**src/rtl/opr1_sequencer.sv**
```systemverilog
// ============================================================================
//  Module      : opr1_sequencer
//  Description : Steps PDP-8 Group 1 operate microinstructions (CLA/CLL,
//                CMA/CML, IAC, RAR/RAL/BSW) through a clear/OR/invert
//                datapath in architectural event order, one event per clock.
//  Ports       : clk      in   system clock, rising edge
//                reset    in   asynchronous active-high reset
//                start    in   request, sampled only in IDLE
//                ir       in   12-bit instruction word
//                ac_in    in   12-bit accumulator operand (latched on start)
//                l_in     in   link operand (latched on start)
//                clr_ctl  out  clear control, high in E1 when CLA
//                inv_ctl  out  invert control, high in E2 when CMA
//                busy     out  high in every state except IDLE
//                done     out  one-cycle pulse in FIN, results valid
//                ac_out   out  working accumulator
//                l_out    out  working link
//  Revision    : 1.0  initial release
// ============================================================================
`default_nettype none

module opr1_sequencer #(
  parameter int ENABLE_BSW = 1,
  parameter int COMPACT    = 0
) (
  input  logic        clk,
  input  logic        reset,
  input  logic        start,
  input  logic [11:0] ir,
  input  logic [11:0] ac_in,
  input  logic        l_in,
  output logic        clr_ctl,
  output logic        inv_ctl,
  output logic        busy,
  output logic        done,
  output logic [11:0] ac_out,
  output logic        l_out
);

  localparam logic [2:0] c_st_idle = 3'd0;
  localparam logic [2:0] c_st_e1   = 3'd1;
  localparam logic [2:0] c_st_e2   = 3'd2;
  localparam logic [2:0] c_st_e3   = 3'd3;
  localparam logic [2:0] c_st_r1   = 3'd4;
  localparam logic [2:0] c_st_r2   = 3'd5;
  localparam logic [2:0] c_st_fin  = 3'd6;

  logic [2:0]  r_state;
  logic [2:0]  w_next;
  logic [7:0]  r_ir;     // only the microinstruction bits are needed after decode
  logic [11:0] r_ac;
  logic        r_l;
  logic [11:0] w_cloi;
  logic        w_group1;

  // Successor of state s for microinstruction bits b. In COMPACT mode event
  // states whose bits are all zero are skipped; the rotate phase is entered
  // for exactly one of RAR/RAL, or for a lone IR[1] when byte swap exists.
  function automatic logic [2:0] f_next(input logic [2:0] s, input logic [7:0] b);
    logic w_e1;
    logic w_e2;
    logic w_e3;
    logic w_rot;
    logic w_twice;
    w_e1    = (COMPACT == 0) || b[7] || b[6];
    w_e2    = (COMPACT == 0) || b[5] || b[4];
    w_e3    = (COMPACT == 0) || b[0];
    w_rot   = (b[3] ^ b[2]) || (b[1] && !b[3] && !b[2] && (ENABLE_BSW != 0));
    w_twice = b[1] && (b[3] ^ b[2]);
    f_next  = c_st_fin;
    case (s)
      c_st_idle: begin
        if (w_e1)       f_next = c_st_e1;
        else if (w_e2)  f_next = c_st_e2;
        else if (w_e3)  f_next = c_st_e3;
        else if (w_rot) f_next = c_st_r1;
        else            f_next = c_st_fin;
      end
      c_st_e1: begin
        if (w_e2)       f_next = c_st_e2;
        else if (w_e3)  f_next = c_st_e3;
        else if (w_rot) f_next = c_st_r1;
        else            f_next = c_st_fin;
      end
      c_st_e2: begin
        if (w_e3)       f_next = c_st_e3;
        else if (w_rot) f_next = c_st_r1;
        else            f_next = c_st_fin;
      end
      c_st_e3:  f_next = w_rot ? c_st_r1 : c_st_fin;
      c_st_r1:  f_next = w_twice ? c_st_r2 : c_st_fin;
      default:  f_next = c_st_fin;
    endcase
  endfunction

  // One rotate step on {L,AC}. rar/ral both set never reaches this path.
  function automatic logic [12:0] f_rot(input logic [12:0] v, input logic rar,
                                        input logic ral);
    if (ral && !rar)      f_rot = {v[11:0], v[12]};
    else if (rar && !ral) f_rot = {v[0], v[12:1]};
    else                  f_rot = {v[12], v[5:0], v[11:6]};
  endfunction

  assign w_group1 = (ir[11:8] == 4'b1110);

  always_comb begin
    w_next = r_state;
    case (r_state)
      c_st_idle: begin
        if (start) w_next = w_group1 ? f_next(c_st_idle, ir[7:0]) : c_st_fin;
      end
      c_st_e1, c_st_e2, c_st_e3, c_st_r1: w_next = f_next(r_state, r_ir);
      c_st_r2:  w_next = c_st_fin;
      c_st_fin: w_next = c_st_idle;
      default:  w_next = c_st_idle;
    endcase
  end

  assign clr_ctl = (r_state == c_st_e1) && r_ir[7];
  assign inv_ctl = (r_state == c_st_e2) && r_ir[5];
  assign busy    = (r_state != c_st_idle);
  assign done    = (r_state == c_st_fin);
  assign ac_out  = r_ac;
  assign l_out   = r_l;

  // Shared clear/OR/invert path: clear then invert, only one is active per state.
  assign w_cloi = (clr_ctl ? 12'd0 : r_ac) ^ {12{inv_ctl}};

  always_ff @(posedge clk or posedge reset) begin
    if (reset) begin
      r_state <= c_st_idle;
      r_ir    <= 8'd0;
      r_ac    <= 12'd0;
      r_l     <= 1'b0;
    end else begin
      r_state <= w_next;
      case (r_state)
        c_st_idle: begin
          if (start) begin
            r_ir <= ir[7:0];
            r_ac <= ac_in;
            r_l  <= l_in;
          end
        end
        c_st_e1: begin
          r_ac <= w_cloi;
          if (r_ir[6]) r_l <= 1'b0;
        end
        c_st_e2: begin
          r_ac <= w_cloi;
          if (r_ir[4]) r_l <= ~r_l;
        end
        c_st_e3: begin
          // carry out of AC lands in L through the 13-bit add
          if (r_ir[0]) {r_l, r_ac} <= {r_l, r_ac} + 13'd1;
        end
        c_st_r1, c_st_r2: begin
          {r_l, r_ac} <= f_rot({r_l, r_ac}, r_ir[3], r_ir[2]);
        end
        default: begin
        end
      endcase
    end
  end

endmodule

`default_nettype wire

```
**config.mk**
```make
export PLATFORM = ihp-sg13g2
export DESIGN_NAME = opr1_sequencer
export DESIGN_NICKNAME = d
export VERILOG_FILES = /design/src/rtl/opr1_sequencer.sv
export SDC_FILE = /design/constraint.sdc
export NUM_CORES = 1
export LEC_CHECK = 0
export ABC_AREA = 1
export BUFFER_PORTS_ARGS = -buffer_cell sg13g2_buf_4
export CAP_MARGIN = 0
export CORE_MARGIN = 24
export CORE_UTILIZATION = 50
export DETAILED_ROUTE_END_ITERATION = 7
export PLACE_DENSITY_LB_ADDON = 0.2
export SYNTH_ARGS = -nofsm -noshare
export SYNTH_HDL_FRONTEND = slang
export SYNTH_SLANG_ARGS = --single-unit
```
**constraint.sdc**
```tcl
create_clock -name clk -period 2.8 [get_ports clk]
set_input_delay 0.56 -clock clk [delete_from_list [all_inputs] [get_ports clk]]
set_output_delay 0.56 -clock clk [all_outputs]
set_load 0.1 [all_outputs]
```
==> out/qor.log <==
INFO  critical_path  worst_setup_ep_type=primary output
INFO  critical_path  crit_path_max_incr_delay=0.24ns
INFO  status         status=complete, no violations
INFO  placement      gp_routability_congestion=0.5302
INFO  power          power.share.sequential=34.3%
INFO  timing         final_hold_violations=0
INFO  power          switching_share=49.46%
INFO  die            rows=20
INFO  finish         antennaDiodeCount=0
INFO  die            die-height=129.5microns
INFO  clock_tree     h-tree-depth=2
INFO  clock_tree     insertion_delay_to_the_later_sink_of_the_worst_skew_pair=0.20ns
INFO  timing         worstMarginPinSlew=0.3284ns
INFO  min_path       hold_path.startpoint=r_ir[4]
INFO  timing         fin_setup_tns=0ns
INFO  synthesis      syn_area_per_cell=12.22squm
INFO  power          internal_power=1264uW
INFO  timing         final_max_slew_viol_count=0
INFO  power          worst_ir_drop_vdd=6.374mV
INFO  synthesis      synthesis.instances=272
INFO  synthesis      syn-num-nets=300
INFO  synthesis      seq_area_frac_synth=35.38%
INFO  clock_tree     postCtsResizedCells=0
INFO  synthesis      synth_top_cells_by_area=sg13g2_dfrbpq_1 (35%), sg13g2_a21oi_1 (9.0%), sg13g2_nand2_1 (8.7%)
INFO  finish         finish.cell_count_without_fillers=328
INFO  power          pwr-share-comb=60.2%
INFO  critical_path  required_time_at_the_endpoint_of_the_critical_path=2.24ns
INFO  routing        drt.antenna.violating_nets=0
INFO  clock_tree     tritoncts=built
INFO  routing        drt_pass1_iterations=4
INFO  finish         fillers=357
INFO  critical_path  worst-endpoint-arrival=1.29ns
INFO  routing        avgRoutedWirePerCell=25.06microns
INFO  clock_tree     cts_setup_buffers=0
INFO  critical_path  worst-r2r-cell-count=10
INFO  global_routing grt.total_usage=6.930%
INFO  critical_path  crit_path_start_kind=flip-flop
INFO  finish         final_layout_size_suffix_gt1_share=16.46%
INFO  timing         period_share=66.25%
INFO  critical_path  critical_path.reg2reg.startpoint=r_state[0]
INFO  finish         nets=358
INFO  global_routing grt-ovfl-total=0
INFO  routing        detail_route.drc_violations=0
INFO  synthesis      yosysUniqueCellTypes=26
INFO  routing        drt_iter0_markers=178
INFO  synthesis      most_common_flop_cell_mapped_by_yosys=sg13g2_dfrbpq_1
INFO  die            core-area=6133squm
INFO  job            cap_viol_max_count=0
INFO  clock_tree     clk_root_buffer_cell=sg13g2_buf_4
INFO  synthesis      mappedNetlistArea=3324squm
INFO  min_path       endpoint_of_the_worst_hold_timing_path=r_ir[4]
INFO  timing         timing.max_slew.rel_slack=86.90%
INFO  min_path       whs_path_depth=2
INFO  timing         rsz0062_at_grt=false
INFO  synthesis      synth.top_cell.area_share=35.38%
INFO  timing         final_period_minus_worst_setup_slack=1.855ns
INFO  routing        vias_per_cell=6.357
INFO  timing         fanout_violations=0
INFO  power          cellPowerDensity=613.9nW/um^2
INFO  synthesis      synth.largest_area_cell=sg13g2_dfrbpq_1
INFO  die            die_area=16,780squm
INFO  finish         area_growth_synth_to_finish=22.60%
INFO  die            taps=0
INFO  critical_path  critical_path.max_fanout=6
INFO  global_routing grt_pass1_vias=2,063
INFO  clock_tree     holdBufCountCts=0
INFO  critical_path  ff2ff_setup_slack=1.14ns
INFO  placement      dp_hpwl=6.668mm
INFO  critical_path  critical_path_buf_inv_count=2
INFO  timing         final.setup_skew=0.006924ns
INFO  synthesis      synthesis.yosys.warnings=1
INFO  routing        routed_wirelength=8.221mm
INFO  die            initial_utilization=54.20%
INFO  placement      number_of_buffers_added_on_ports=44
INFO  clock_tree     clk_path_buf_depth=2
INFO  timing         setup_viol=0
INFO  global_routing largest_net_degree_at_the_start_of_global_routing=9
INFO  synthesis      ys_ff_latch=24
INFO  placement      dp_cells=323
INFO  power          power.static_leakage=0.1445uW
INFO  clock_tree     worst_setup_hold_path_clk_slew=0.04ns
INFO  critical_path  worst-setup-path-type=reg2out
INFO  synthesis      netlist_top_cells_count=sg13g2_nand2_1 (40), sg13g2_inv_1 (35), sg13g2_a21oi_1 (33), sg13g2_nor2_1 (31), sg13g2_dfrbpq_1 (24)
INFO  routing        via_count=2,085
INFO  global_routing grt_pass1_wl=12.97mm
INFO  timing         fmaxAchievable=539.1MHz
INFO  power          total_power=2502uW
INFO  critical_path  crit_family=simple AND/OR/NAND/NOR gates
INFO  min_path       timing.hold.worst.class=reg2reg
INFO  critical_path  timing.critical_path.slowest_stage_cell=sg13g2_nor2b_1
INFO  power          p_clk_share=5.6%
INFO  critical_path  critical_path.reg2reg.endpoint=ac_out[7]
INFO  die            io_pins=45
INFO  power          switching_power=1237uW
INFO  critical_path  timing.critical_path.cells=nor2_1 -> nand2_1 -> nor2b_1 -> buf_1 -> buf_4
INFO  global_routing grt_antenna_before_repair=0
INFO  clock_tree     cts.sink_count=24
INFO  clock_tree     cts_inserted_buffers=5
INFO  synthesis      synth.most_common_cell=sg13g2_nand2_1
INFO  die            die_x=129.5microns
metrics by stage:
step                      hold slack [ns]  setup slack (ns)  utilization [%]  instance area, sq um
after floorplan                    0.2698             1.141                -                  3324
after global placement             0.2863             1.200            65.27                  4003
after detailed placement           0.2902             1.171            65.27                  4003
after CTS                          0.3030            0.9511            66.45                  4075
after global routing               0.3190            0.8493            66.45                  4075
final                              0.3050            0.9451            66.45                  4075
how the worst max path moves through the flow:
stage | start | to | slack, ns | depth (start not counted)
detailed placement | r_state[0] | inv_ctl | 1.17 | 5
global placement | start | ac_out[5] | 1.20 | 8
finish | r_state[0] | inv_ctl | 0.95 | 5
floorplan | ac_out[0] | l_out | 1.14 | 8
CTS | r_state[0] | inv_ctl | 0.95 | 5
global route | r_state[0] | inv_ctl | 0.85 | 5
power by group through the flow:
stage	Sequential, uW	Combinational, uW	Clock (uW)
global placement	862	1490	0
finish	857	1500	139
CTS	858	1500	141
detailed placement	863	1500	0
floorplan	1130	819	0
global route	880	1640	154
metal layers:
metal	global-route usage, %	vias to the layer above	routed length (microns)
Metal1	-	1065	-
Metal3	11.62	98	3907
Metal4	0	6	556
Metal5	0	-	33
Metal2	16.67	916	3723
layout by cell type (no fill, tap or decap):
cell,n
sg13g2_inv_1,35
sg13g2_and2_1,4
sg13g2_nand3_1,15
sg13g2_nand2_1,40
sg13g2_nor3_1,14
sg13g2_nor4_1,5
sg13g2_a21oi_1,33
sg13g2_dfrbpq_1,24
sg13g2_a21o_1,2
sg13g2_nor2_1,31
sg13g2_nand2_2,2
sg13g2_nand4_1,2
sg13g2_mux2_1,3
sg13g2_buf_1,18
sg13g2_buf_4,49
sg13g2_or2_1,1
sg13g2_a22oi_1,18
sg13g2_a221oi_1,7
sg13g2_nand2b_1,1
sg13g2_nand3b_1,2
sg13g2_xnor2_1,4
sg13g2_inv_2,1
sg13g2_o21ai_1,13
sg13g2_nor2b_1,2
sg13g2_nor3_2,2
flip-flops by register name (all words and copies together) (netlist names):
register and flops:
l_out 1, r_state 3, r_ir 8, ac_out 12
logic make-up after synthesis:
logic type	count (synthesis)	synth area share (%)
buffers and inverters	47	8.681
multiplexers	3	1.638
AND/OR/NAND/NOR	121	30.30
XOR/XNOR	4	1.747
flip-flops	24	35.38
AO/OA/AOI/OAI	73	22.25
cell type report:
| class | count | area (sq um) | share of cell area, % |
|---|---|---|---|
| Timing Repair Buffer | 62 | 769.3 | 18.88 |
| Clock buffer | 5 | 72.58 | 1.781 |
| Multi-Input combinational cell | 201 | 1860 | 45.64 |
| Inverter | 36 | 197.8 | 4.853 |
| Sequential cell | 24 | 1176 | 28.85 |
tightest hold or removal path, stage by stage (launching register included):
cell and delay [ns]:
sg13g2_dfrbpq_1 0.17, sg13g2_inv_1 0.05, sg13g2_a21oi_1 0.05
Note: power is estimated with default switching activity, not from simulation.
